### src/rtl/msg_rom_scheduler_if.sv
// Bundle between the message scheduler, its two requesters, the shared ROM
// and the byte consumer. The scheduler uses the master view.
interface msg_rom_scheduler_if #(
  parameter int ADDR_W = 4,
  parameter int DATA_W = 8,
  parameter int LEN_W  = 4
);
  logic [1:0]        REQ;
  logic [ADDR_W-1:0] BASE0;
  logic [LEN_W-1:0]  LEN0;
  logic [ADDR_W-1:0] BASE1;
  logic [LEN_W-1:0]  LEN1;
  logic [1:0]        GNT;
  logic [ADDR_W-1:0] ROM_ADDR;
  logic [DATA_W-1:0] ROM_DOUT;
  logic [DATA_W-1:0] OUT;
  logic              OUT_VALID;
  logic              OUT_READY;
  logic              OUT_LAST;
  logic              OUT_ID;
  logic              DONE;
  logic              BUSY;

  modport master (
    input  REQ, BASE0, LEN0, BASE1, LEN1, ROM_DOUT, OUT_READY,
    output GNT, ROM_ADDR, OUT, OUT_VALID, OUT_LAST, OUT_ID, DONE, BUSY
  );

  modport slave (
    output REQ, BASE0, LEN0, BASE1, LEN1, ROM_DOUT, OUT_READY,
    input  GNT, ROM_ADDR, OUT, OUT_VALID, OUT_LAST, OUT_ID, DONE, BUSY
  );
endinterface

### src/rtl/msg_rom_scheduler.sv
// Round-robin sharing of one synchronous message ROM between two requesters;
// each granted message is streamed top address first on a valid/ready port.
module msg_rom_scheduler #(
  parameter int ADDR_W = 4,
  parameter int LEN_W  = 4
) (
  input logic                 clk,
  input logic                 rst_n,
  msg_rom_scheduler_if.master bus
);

  typedef enum logic [1:0] {IDLE, ADDR, DATA, SEND} state_t;

  state_t            state;
  logic              rr_ptr;
  logic              done_pending;
  logic              win;
  logic [LEN_W-1:0]  remaining;
  logic [LEN_W-1:0]  sel_len;
  logic [ADDR_W-1:0] addr;
  logic [ADDR_W-1:0] sel_base;

  // A lone requester wins outright; a tie goes to whoever rr_ptr favours.
  always_comb begin
    win      = (bus.REQ == 2'b11) ? rr_ptr : bus.REQ[1];
    sel_base = win ? bus.BASE1 : bus.BASE0;
    sel_len  = win ? bus.LEN1  : bus.LEN0;
  end

  assign bus.BUSY = (state != IDLE);

  always_ff @(posedge clk) begin
    if (!rst_n) begin
      state         <= IDLE;
      rr_ptr        <= 1'b0;
      done_pending  <= 1'b0;
      remaining     <= '0;
      addr          <= '0;
      bus.GNT       <= '0;
      bus.ROM_ADDR  <= '0;
      bus.OUT       <= '0;
      bus.OUT_VALID <= 1'b0;
      bus.OUT_LAST  <= 1'b0;
      bus.OUT_ID    <= 1'b0;
      bus.DONE      <= 1'b0;
    end else begin
      bus.GNT      <= '0;
      bus.DONE     <= done_pending;
      done_pending <= 1'b0;
      case (state)
        IDLE: begin
          if (|bus.REQ) begin
            bus.GNT    <= win ? 2'b10 : 2'b01;
            bus.OUT_ID <= win;
            rr_ptr     <= ~win;
            remaining  <= sel_len;
            addr       <= sel_base + ADDR_W'(sel_len) - ADDR_W'(1);
            // An empty message completes one cycle later without touching the ROM.
            if (sel_len == '0) begin
              done_pending <= 1'b1;
            end else begin
              state <= ADDR;
            end
          end
        end
        ADDR: begin
          bus.ROM_ADDR <= addr;
          state        <= DATA;
        end
        DATA: begin
          bus.OUT       <= bus.ROM_DOUT;
          bus.OUT_VALID <= 1'b1;
          bus.OUT_LAST  <= (remaining == LEN_W'(1));
          remaining     <= remaining - LEN_W'(1);
          addr          <= addr - ADDR_W'(1);
          state         <= SEND;
        end
        SEND: begin
          if (bus.OUT_READY) begin
            bus.OUT_VALID <= 1'b0;
            bus.OUT_LAST  <= 1'b0;
            if (remaining == '0) begin
              bus.DONE <= 1'b1;
              state    <= IDLE;
            end else begin
              state <= ADDR;
            end
          end
        end
        default: state <= IDLE;
      endcase
    end
  end

endmodule

### src/flat_wrapper.sv
// flat-port wrapper written by rule: the top's interface ports become plain ports
module msg_rom_scheduler_flat 
#(
  parameter int ADDR_W = 4,
  parameter int LEN_W  = 4
)
  (clk, rst_n, bus_REQ, bus_BASE0, bus_LEN0, bus_BASE1, bus_LEN1, bus_ROM_DOUT, bus_OUT_READY, bus_GNT, bus_ROM_ADDR, bus_OUT, bus_OUT_VALID, bus_OUT_LAST, bus_OUT_ID, bus_DONE, bus_BUSY);
  msg_rom_scheduler_if #(.ADDR_W(ADDR_W), .DATA_W(8), .LEN_W(LEN_W)) bus_i ();
  input logic clk;
  input logic rst_n;
  input wire logic [$bits(bus_i.REQ)-1:0] bus_REQ;
  input wire logic [$bits(bus_i.BASE0)-1:0] bus_BASE0;
  input wire logic [$bits(bus_i.LEN0)-1:0] bus_LEN0;
  input wire logic [$bits(bus_i.BASE1)-1:0] bus_BASE1;
  input wire logic [$bits(bus_i.LEN1)-1:0] bus_LEN1;
  input wire logic [$bits(bus_i.ROM_DOUT)-1:0] bus_ROM_DOUT;
  input wire logic [$bits(bus_i.OUT_READY)-1:0] bus_OUT_READY;
  output wire logic [$bits(bus_i.GNT)-1:0] bus_GNT;
  output wire logic [$bits(bus_i.ROM_ADDR)-1:0] bus_ROM_ADDR;
  output wire logic [$bits(bus_i.OUT)-1:0] bus_OUT;
  output wire logic [$bits(bus_i.OUT_VALID)-1:0] bus_OUT_VALID;
  output wire logic [$bits(bus_i.OUT_LAST)-1:0] bus_OUT_LAST;
  output wire logic [$bits(bus_i.OUT_ID)-1:0] bus_OUT_ID;
  output wire logic [$bits(bus_i.DONE)-1:0] bus_DONE;
  output wire logic [$bits(bus_i.BUSY)-1:0] bus_BUSY;
  assign bus_i.REQ = bus_REQ;
  assign bus_i.BASE0 = bus_BASE0;
  assign bus_i.LEN0 = bus_LEN0;
  assign bus_i.BASE1 = bus_BASE1;
  assign bus_i.LEN1 = bus_LEN1;
  assign bus_i.ROM_DOUT = bus_ROM_DOUT;
  assign bus_i.OUT_READY = bus_OUT_READY;
  assign bus_GNT = bus_i.GNT;
  assign bus_ROM_ADDR = bus_i.ROM_ADDR;
  assign bus_OUT = bus_i.OUT;
  assign bus_OUT_VALID = bus_i.OUT_VALID;
  assign bus_OUT_LAST = bus_i.OUT_LAST;
  assign bus_OUT_ID = bus_i.OUT_ID;
  assign bus_DONE = bus_i.DONE;
  assign bus_BUSY = bus_i.BUSY;
  msg_rom_scheduler #(.ADDR_W(ADDR_W), .LEN_W(LEN_W)) u_core (.clk(clk), .rst_n(rst_n), .bus(bus_i));
endmodule
### config.mk
export PLATFORM = asap7
export DESIGN_NAME = msg_rom_scheduler_flat
export DESIGN_NICKNAME = d
export VERILOG_FILES = /design/src/rtl/msg_rom_scheduler_if.sv /design/src/rtl/msg_rom_scheduler.sv /design/src/flat_wrapper.sv
export SDC_FILE = /design/constraint.sdc
export NUM_CORES = 1
export LEC_CHECK = 0
export BUFFER_PORTS_ARGS = -buffer_cell BUFx2_ASAP7_75t_R
export CAP_MARGIN = 20
export CELL_PAD_IN_SITES_DETAIL_PLACEMENT = 0
export CELL_PAD_IN_SITES_GLOBAL_PLACEMENT = 1
export CORE_ASPECT_RATIO = 0.6
export CORE_MARGIN = 1
export CORE_UTILIZATION = 42
export CORNER = BC
export CTS_CLUSTER_DIAMETER = 8
export CTS_CLUSTER_SIZE = 12
export DETAILED_ROUTE_END_ITERATION = 8
export PLACE_DENSITY_LB_ADDON = 0.3
export SYNTH_ARGS = -nofsm -noshare
export SYNTH_HDL_FRONTEND = slang
export SYNTH_SLANG_ARGS = --single-unit
### constraint.sdc
# times in ps, capacitances in fF
create_clock -name clk -period 330 [get_ports clk]
set_input_delay 49.5 -clock clk [delete_from_list [all_inputs] [get_ports clk]]
set_output_delay 49.5 -clock clk [all_outputs]
set_load 0.5 [all_outputs]
== After elaboration in Yosys (flattened, before gate mapping) ==
Index checks and enable logic that the tools add are counted.
Widths: inputs -> output; s select.
Storage, ports and cells
  word-level logic and storage cells: 57
  input bits: 29
  output and inout bits: 19
  flip-flop bits (word level): 30
Operators by class
  muxes and demuxes: 20
  reduce and logical (&&, ||, !) cells: 12
  $add $sub $neg: 4
  eq/ne operators: 8
  bitwise operators: 1
Operators by type and width (number)
  $mux 4: 4
  $pmux 4 s2: 2
  $sub 4x1->4 const B: 3
  $logic_not 4->1: 2
  $mux 2: 4
  $pmux 2 s4: 1
  $mux 1: 7
  $eq 2x2->1 const B: 3
  $reduce_and 2->1: 3
  $reduce_and 3->1: 2
  $reduce_bool 2->1: 3
  $add 4x4->4: 1
  $eq 4x1->1 const B: 1
  $ne 2x2->1 const B: 2
  $pmux 1 s2: 2
  $eq 2x1->1 const B: 1
  $logic_not 2->1: 1
  $ne 2x1->1 const B: 1
  $reduce_or 2->1: 1
  $not 1->1: 1

== Logic depth before layout (Yosys ltp) ==
Gate-level depths: netlist of the first run.
  depth after elaboration: 7
  depth in mapped cells: 11
  gate-level depth less buffers: 10

== Worst setup path before layout of the first run ==
OpenSTA, ideal clock, no wires.
  path kind: register -> register
  start point: register u_core.rr_ptr
  end point: register u_core.addr[3]
  clock period less this slack: 289.8 ps
  buffers on the path: 0
  slack: 40.2 ps
  cell stages (with the launch flop): 11
  data required time: 319.9 ps
  data arrival time: 279.7 ps
  cells stage by stage: DFFHQNx1 -> NAND2x1 -> AND3x1 -> AO21x1 -> XNOR2x2 -> FAx1 -> INVx1 -> OA211x2 -> OR4x1 -> OR4x1 -> OA211x2
On the way
  word-level cells in the longest chain between the ends: 6
  elaborated cells on any way between the ends: 7
  those cells by class: add/sub: 2; mux: 5
RTL lines
  from (decl): RTL line msg_rom_scheduler.sv:15  | logic rr_ptr;
  from (signal assigned): RTL line msg_rom_scheduler.sv:55  | rr_ptr <= ~win;
  $mux 1 *: RTL line msg_rom_scheduler.sv:25  | win = (bus.REQ == 2'b11) ? rr_ptr : bus.REQ[1];
  $mux 4, on equally long branches: RTL line msg_rom_scheduler.sv:26, msg_rom_scheduler.sv:27
  $add 4x4->4 *: RTL line msg_rom_scheduler.sv:57  | addr <= sel_base + ADDR_W'(sel_len) - ADDR_W'(1);
  $sub 4x1->4 *: RTL line msg_rom_scheduler.sv:57
  $mux 4 *: RTL line msg_rom_scheduler.sv:52  | if (|bus.REQ) begin
  $pmux 4 s2 *: RTL line msg_rom_scheduler.sv:50  | case (state)
  to (signal assigned): RTL line msg_rom_scheduler.sv:57
  to (signal assigned): RTL line msg_rom_scheduler.sv:75  | addr <= addr - ADDR_W'(1);
  to (decl): RTL line msg_rom_scheduler.sv:20  | logic [ADDR_W-1:0] addr;
Every way passes the cells marked *; elsewhere a longest branch is shown, timed or not. The select of a mux whose other input is x is not followed.
A chain may end at the register's enable or synchronous reset.

== Worst setup path after layout of the first run ==
Same ends and word-level chain as after synthesis.

==> results of run 1 <==
[flip-flops by register name (all words and copies together), names as in the netlist]
signal,cells
u_core.rr_ptr,1
u_core.done_pending,1
u_core.remaining,4
u_core.bus.GNT,2
u_core.bus.OUT_ID,1
u_core.bus.ROM_ADDR,4
u_core.bus.OUT_LAST,1
u_core.addr,4
u_core.state,2
u_core.bus.OUT,8
u_core.bus.DONE,1
u_core.bus.OUT_VALID,1
[final cells by class]
type	instances	area, sq um
inverters	30	1.356
flip-flops and latches	30	8.748
fillers	336	29.10
repair buffers	50	3.689
well taps	44	1.283
multi-input cells	135	14.38
clock buffers	8	0.7873
[critical path, stage by stage (launching register included)]
cell and delay, ps:
DFFHQNx1 50, NAND2x1 36, AND3x1 22, AO21x1 17, XNOR2x2 30, FAx1 23
INVx1 12, OA211x2 29, OR4x1 29, OR4x1 26, OA211x2 25
[per-stage QoR]
stage                     setup slack [ps]  power (uW)  cells  hold WS [ps]
final                                29.49       448.3    297         35.73
after detailed placement             12.82       354.9    289         44.40
after floorplan                      40.16       327.8    206         43.50
after CTS                            29.87       450.5    297         35.25
after global routing                 20.55       462.9    297         35.93
after global placement               15.86       354.4    289         43.87
[cell usage after synthesis (all sizes together)]
master  instances
DFFHQN         30
INV            30
OA211          24
NAND2          13
OR3            13
AO21           12
AND3           11
BUF            11
OA21           10
NOR2            8
AND2            6
XNOR2           6
OR2             5
OR4             5
AND4            4
AOI21           4
OAI21           4
AND5            2
OA22            2
OAI22           2
AOI221          1
AOI22           1
FA              1
NOR3            1
[path summary, 6_finish.rpt]
| kind | startpoint | to | slack, ps |
|---|---|---|---|
| max | u_core.rr_ptr | u_core.addr[3] | 29 |
| min | bus_OUT_READY | u_core.bus.OUT_VALID | 36 |
| max reg2reg | u_core.rr_ptr | u_core.addr[3] | 29 |
| min reg2reg | u_core.done_pending | u_core.bus.DONE | 41 |
[metal layers]
metal	share of wire	vias up	track usage
M1	-	806	-
M7	0	-	0
M3	0.38	105	0.09528
M6	0	0	0
M5	0.063	2	0.02674
M2	0.45	1022	0.1665
M4	0.096	40	0.02638
[logic make-up after synthesis]
kind of cell    count (synthesis)
compound gates                 60
simple gates                   68
xor+xnor                        6
flops                          30
buf+inv                        41
fa+ha+maj                       1
[power by group through the flow]
| stage | clock (uW) | combinational (uW) | sequential [uW] |
|---|---|---|---|
| 4_1_cts | 101 | 164 | 186 |
| 3_5_place_dp | 0 | 164 | 191 |
| 5_1_grt | 104 | 172 | 187 |
| 6_report | 99.0 | 164 | 186 |
| 2_1_floorplan | 0 | 144 | 184 |
| 3_3_place_gp | 0 | 164 | 191 |
==> impl_metrics.ini, run 1 <==
[status]
outcome = finished, final reports clean

[die]
start_util = 0.4285
die_y_microns = 8.027
rows = 22
ios = 48
core_sq_um = 59.34
die_w_microns = 12.05
die-area_sq_um = 96.69

[clocking]
cts_inserted_buffers = 5
cts-resized-gates = 0
postCtsSetupBuffers = 0
cts.sink_count = 30
cts_max_path_buffers = 2
htree_levels = 2
clock_latency_ps = 36
postCtsHoldBufs = 0
clk_pin_slew_ps = 22
root_buffer = BUFx2
tritoncts = built

[final_layout]
stdcell_area_sq_um = 30.24
insertedDiodeCount = 0
layout-drive-gt1-share = 0.4585
fin_util = 0.5096
fin_nets = 282
syn2layout_area_growth_pct = 18.92
final_cell_mix = BUFx2 (53), DFFHQNx1 (30), INVx1 (28)
final_common_cell = BUFx2

[logic_synthesis]
ys_ff_latch = 30
synth_area_sq_um = 25.43
seq_area_frac_synth = 0.3440
ys_types = 34
ys_warn_count = 1
synth_compound_area_frac = 0.2649
synth_fa_ha_area_frac = 0.008028
yosysTopAreaCellShare = 0.3440
synthTopCellsByArea = DFFHQNx1 (34%), OA211x2 (11%), INVx1 (4.8%)
yosys.area_share.simple = 0.2546
synth_nets = 236
yosysTopAreaCell = DFFHQNx1
synth_area_per_cell_sq_um = 0.1234
synth_comb_area_leader = compound AO/OA/AOI/OAI gates
syn_inst = 206
synthXorXnorAreaFrac = 0.03784

[worst_setup_path]
worstPathArrival_ps = 336
critPathMaxFanout = 10
worstPathRequired_ps = 366
critPathKind = flip-flop to flip-flop
cp-start-kind = flip-flop
worstRegToRegCells = 10
end_kind = flip-flop

[power]
max-vdd-ir-drop_mv = 4.949
swShare = 0.3190
power_frac_comb = 0.365
p_clk_frac = 0.221
p_seq_frac = 0.414
switchingPower_uw = 143.0
power.density_nw_per_um2 = 14820
p_leak_uw = 0.01903
p_int_uw = 305.3

[timing]
fin_setup_tns_ps = 0
hold_viol = 0
worstMarginPinSlew_ps = 67.15
layout_min_cycle_time_ps = 300.5
fin_worst_skew_ps = 3.031
final-setup-viol-count = 0
slew_headroom = 0.7902
fin_crit_sh = 0.9106
rsz0062_at_grt = false
drv_slew = 0
max_freq_ghz = 3.328

[place]
place_congestion = 0.5097
placed_area_sq_um = 29.45
dp_hpwl_microns = 384.5
io_buffers = 47

[route]
routed_wirelength_microns = 491
wl_m4_microns = 47
drcViolationCount = 0
drtAntennaViolNets = 0
wl_m2_microns = 223
routedWlPerCell_microns = 1.653
wl_m3_microns = 188
drt-initial-drc-count = 61
drt-vias-per-instance = 6.650
dr_total_vias = 1975
first_pass_iters = 3

[global_route]
grt_pass1_wl_microns = 813
grt_start_max_net_pins = 27
gr-total-overflow = 0
grt_usage = 0.06360
grt_pass1_vias = 1907

[job]
drv_cap = 0

[worst_hold_path]
hold_class = input port to flip-flop
holdPathStages = 3
No activity file was read; power rests on OpenSTA's default activity.
==> run 2: changes to the inputs <==
Settings changed: CAP_MARGIN 20 to default, CORE_ASPECT_RATIO 0.6 to default.
==> run 2 against run 1 <==
Power down 6.2%. Core utilization up 0.77 points. Sequential power about the same. Largest cell class unchanged. Worst setup slack better by 2.0 ps. Critical path depth unchanged. Fmax up 0.68%. First-iteration DRC count down 67%. Global-route usage about the same.
==> impl_metrics.ini, run 2 (synthesis gave the netlist of run 1 again) <==
[global_route]
gr-total-overflow = 0
grt_start_max_net_pins = 27
grt_usage = 0.06404
grt_pass1_vias = 1809
grt_pass1_wl_microns = 810

[power]
max-vdd-ir-drop_mv = 1.976
power.density_nw_per_um2 = 13930
p_leak_uw = 0.01867
total_power_uw = 420.6

[die]
ios = 48
die-area_sq_um = 95.65
core_sq_um = 58.38
die_y_microns = 9.780
die_w_microns = 9.780
start_util = 0.4356
rows = 28

[place]
io_buffers = 47
dp_hpwl_microns = 365.7
place_congestion = 0.5021
place_inst = 300
dp_worst_setup_slack_ps = 14.92

[worst_setup_path]
ff2ff_setup_slack_ps = 32
critPathMaxFanout = 10
max_stage_delay_ps = 50
worstPathCellList = NAND2x1, AND3x1, AO21x1, XNOR2x2, FAx1, INVx1, OA211x2, OR4x1, OR4x1, OA211x2
critPathKind = flip-flop to flip-flop
reg2reg_from = u_core.rr_ptr
worstRegToRegCells = 10
worstPathArrival_ps = 334
cp-start-kind = flip-flop
slowest_stage = DFFHQNx1
worstPathRequired_ps = 366
end_kind = flip-flop
r2r-end = u_core.addr[3]

[route]
drtAntennaViolNets = 0
first_pass_iters = 2
drt-initial-drc-count = 20
drt-vias-per-instance = 6.275
routedWlPerCell_microns = 1.569
routed_wirelength_microns = 480
dr_total_vias = 1920
drcViolationCount = 0

[timing]
layout_min_cycle_time_ps = 298.5
drv_slew = 0
fin_setup_tns_ps = 0
fin_crit_sh = 0.9045
worstMarginPinSlew_ps = 107.8
final-setup-viol-count = 0
max_freq_ghz = 3.350
rsz0062_at_grt = false
setup_ws_ps = 31.51
fin_worst_skew_ps = 2.098
hold_viol = 0
slew_headroom = 0.6630

[job]
drv_cap = 0

[final_layout]
fill_cells = 337
largest_reg_flops = 8
top_register = u_core.bus.OUT
layout-drive-gt1-share = 0.4520
final_cell_mix = BUFx2 (52), DFFHQNx1 (30), INVx1 (28)
insertedDiodeCount = 0
instances_no_fill = 306
final_common_cell = BUFx2
fin_nets = 281
final-seq-area_sq_um = 8.748
syn2layout_area_growth_pct = 18.75
multiInputGateArea_sq_um = 14.38

[clocking]
cts.sink_count = 30
clock_latency_ps = 36
postCtsSetupBuffers = 0
root_buffer = BUFx2
tritoncts = built
htree_levels = 2
cts-resized-gates = 0
cts_max_path_buffers = 2
cts_inserted_buffers = 5
clk_pin_slew_ps = 19
postCtsHoldBufs = 0

[worst_hold_path]
min_to = u_core.bus.OUT_VALID
min_from = bus_OUT_READY
hold_class = input port to flip-flop
holdPathStages = 3

[status]
outcome = finished, final reports clean
-- run 2: changes by cell type in the layout (fill, tap and decap cells not counted) --
cell    change
BUFx12      -1
BUFx2       -1
BUFx3       -1
-- run 2: final cells by class --
class,count,area share
Clock buffer,6,0.01593
Inverter,30,0.04491
Tap cell,56,0.05408
Timing Repair Buffer,49,0.1193
Sequential cell,30,0.2897
Multi-Input combinational cell,135,0.4761
-- run 2: how the worst max path moves through the flow --
stage	start	to	slack, ps
floorplan	u_core.rr_ptr	u_core.addr[3]	40
global placement	bus_REQ[0]	u_core.addr[3]	17
detailed placement	bus_REQ[0]	u_core.addr[3]	15
CTS	u_core.rr_ptr	u_core.addr[3]	31
global route	u_core.rr_ptr	u_core.addr[3]	20
finish	u_core.rr_ptr	u_core.addr[3]	32
-- run 2: critical path, delay by kind of cell, from the launching register on --
kind | cells | cell delay [ps]
AO/OA/AOI/OAI | 3 | 71
XOR/XNOR | 1 | 29
adder cells (fa/ha/maj) | 1 | 23
buffers and inverters | 1 | 11
flip-flops | 1 | 50
AND/OR/NAND/NOR | 4 | 112
-- run 2: power by group --
group / switching (uW) / internal [uW] / total [uW]
sequential: 20.3 / 167 / 187
combinational: 74.7 / 86.3 / 161
clock: 44.6 / 27.7 / 72.3
-- run 2: per-layer routing --
metal | vias to the layer above | track usage | part of all wire | wire length [microns]
M6 | 0 | 0 | 0 | 0
M4 | 19 | 0.02472 | 0.083 | 40
M1 | 802 | - | - | -
M5 | 0 | 0.02926 | 0.040 | 19
M3 | 99 | 0.1214 | 0.46 | 219
M7 | - | 0 | 0 | 0
M2 | 1000 | 0.1385 | 0.42 | 201
-- run 2: metrics by stage --
step | area, sq um | util | hold WS (ps)
after floorplan | 25.43 | - | 43.50
after global placement | 29.71 | 0.5090 | 43.77
after detailed placement | 29.71 | 0.5090 | 44.07
after CTS | 30.20 | 0.5172 | 35.18
after global routing | 30.20 | 0.5172 | 34.73
final | 30.20 | 0.5172 | 35.95
==> run 3: changes to the inputs <==
Settings changed: ABC_AREA from default to 1, SLEW_MARGIN from default to 40.
==> run 3 against run 2 <==
Flip-flop and latch count unchanged. Cell count increased by 6.5%. Combinational power increased by 6%. Sequential power decreased by 3%. Area after synthesis increased by 3.3%. Worst setup slack improved by 24 ps. Sequential share of layout area decreased by 1.6 points. Largest power group unchanged.
==> impl_metrics.ini, run 3 <==
[logic_synthesis]
synthXorXnorAreaFrac = 0.04442
synth_nets = 251
seq_area_frac_synth = 0.3331
ys_warn_count = 1
synth_area_sq_um = 26.26
ys_types = 28
ys_async_sr_fraction = 0
yosys.area_share.simple = 0.2193
synthTopCellsByArea = DFFHQNx1 (33%), OA21x2 (9.7%), INVx1 (7.7%)
synth_fa_ha_area_frac = 0.007773
synth_comb_area_leader = compound AO/OA/AOI/OAI gates
synthFlopType = DFFHQNx1
synth_compound_area_frac = 0.2837
ys_ff_latch = 30
synth_commonest_cells = INVx1 (46), DFFHQNx1 (30), OA21x2 (25), NAND2x1 (18), AO21x1 (16)
yosysTopAreaCellShare = 0.3331
yosysTopAreaCell = DFFHQNx1
syn_inst = 221
synth_area_per_cell_sq_um = 0.1188
synth.most_common_cell = INVx1

[final_layout]
stdcell_area_sq_um = 31.96
fin_nets = 299
syn2layout_area_growth_pct = 21.71
final_common_cell = BUFx2
final_cell_mix = BUFx2 (52), INVx1 (46), DFFHQNx1 (30)
fin_util = 0.5399
insertedDiodeCount = 0
top_register = u_core.bus.OUT
layout-drive-gt1-share = 0.4074
largest_reg_flops = 8

[route]
routed_wirelength_microns = 434
drt-initial-drc-count = 29
drt-vias-per-instance = 5.543
dr_total_vias = 1807
routedWlPerCell_microns = 1.331
drcViolationCount = 0
first_pass_iters = 3
drtAntennaViolNets = 0

[worst_setup_path]
critPathKind = flip-flop to flip-flop
worstRegToRegCells = 13
worstPathCellList = NAND2x2, NAND2x2, NAND2x2, OAI21x1, NOR2x1, NOR2x1, FAx1, INVx1, NAND3x1, NAND2x1, AOI21x1, NAND2x1, AOI21x1
cp-startpoint = u_core.rr_ptr
path_depth = 13
reg2reg_from = u_core.rr_ptr
worstPathArrival_ps = 304
worstPathRequired_ps = 360
crit_top_cell = NAND2x2
cp_top_family = simple AND/OR/NAND/NOR gates
ff2ff_setup_slack_ps = 55
max_stage_delay_ps = 49
worstSetupEndpoint = u_core.addr[3]
cp-start-kind = flip-flop
critPathMaxFanout = 9
slowest_stage = DFFHQNx1
crit_buf_inv = 1
r2r-end = u_core.addr[3]
end_kind = flip-flop

[global_route]
gr-total-overflow = 0
grt_pass1_wl_microns = 753
grt_pass1_vias = 1764
grt_usage = 0.05853
grt_start_max_net_pins = 25

[timing]
fin_worst_skew_ps = 3.118
max_freq_ghz = 3.641
rsz0062_at_grt = false
layout_min_cycle_time_ps = 274.6
setup_ws_ps = 55.39
drv_slew = 0
worstMarginPinSlew_ps = 104.6
hold_viol = 0
final-setup-viol-count = 0
slew_headroom = 0.6730
fin_setup_tns_ps = 0
worst_hold_slack_ps = 24.47
fin_crit_sh = 0.8322

[die]
start_util = 0.4436
rows = 28
die_w_microns = 9.906
ios = 48
die-area_sq_um = 98.13
core_sq_um = 59.19
die_y_microns = 9.906

[clocking]
cts_inserted_buffers = 5
cts_max_path_buffers = 2
tritoncts = built
htree_levels = 2
clk_pin_slew_ps = 23
cts-resized-gates = 0
postCtsHoldBufs = 0
root_buffer = BUFx2
postCtsSetupBuffers = 0
clock_latency_ps = 37
cts.sink_count = 30

[power]
power.density_nw_per_um2 = 15400
max-vdd-ir-drop_mv = 2.887
p_leak_uw = 0.01925

[place]
dp_worst_setup_slack_ps = 37.51
placed_area_sq_um = 30.81
io_buffers = 47
place_congestion = 0.5181
dp_hpwl_microns = 341.9

[worst_hold_path]
min_from = bus_ROM_DOUT[5]
hold_class = input port to flip-flop

[status]
outcome = finished, final reports clean

[job]
drv_cap = 0
==> run 3: worst min-delay path by stage <==
stage / endpoint / slack [ps] / cells after the start
after floorplan: u_core.bus.DONE / 43 / 2
after global placement: u_core.bus.DONE / 44 / 2
after detailed placement: u_core.bus.DONE / 44 / 2
after CTS: u_core.bus.OUT[4] / 24 / 2
after global routing: u_core.bus.OUT[3] / 22 / 2
final: u_core.bus.OUT[5] / 24 / 2
==> run 3: power breakdown <==
part	switching, uW	total [uW]	internal, uW
Clock	51.7	140	88.1
Sequential	15.3	182	166
Combinational	87.0	171	83.9
Total	154	492	338
==> run 3: cells by family after synthesis <==
kind of cell,after synthesis
AND/OR/NAND/NOR,55
adder cells (fa/ha/maj),1
flip-flops,30
buffers and inverters,58
XOR/XNOR,7
AO/OA/AOI/OAI,70
==> run 3: per-layer routing <==
| metal | track usage | share of wire | routed length, microns |
|---|---|---|---|
| M4 | 0.02604 | 0.094 | 41 |
| M3 | 0.1064 | 0.44 | 189 |
| M6 | 0 | 0 | 0 |
| M7 | 0 | 0 | 0 |
| M5 | 0.02670 | 0.046 | 20 |
| M2 | 0.1290 | 0.42 | 184 |
==> run 3: metrics by stage <==
stage               cells  power, uW
finish                326      492.3
global route          326      508.3
CTS                   326      495.1
detailed placement    318      359.6
global placement      318      359.1
floorplan             221      330.7
==> run 3: area by class of cell <==
class                      count  area, sq um
fill                         332        27.24
multi-input combinational    133        14.58
timing repair buffer          48        3.514
inverter                      51        2.333
tap                           56        1.633
sequential                    30        8.748
clock buffer                   8        1.152
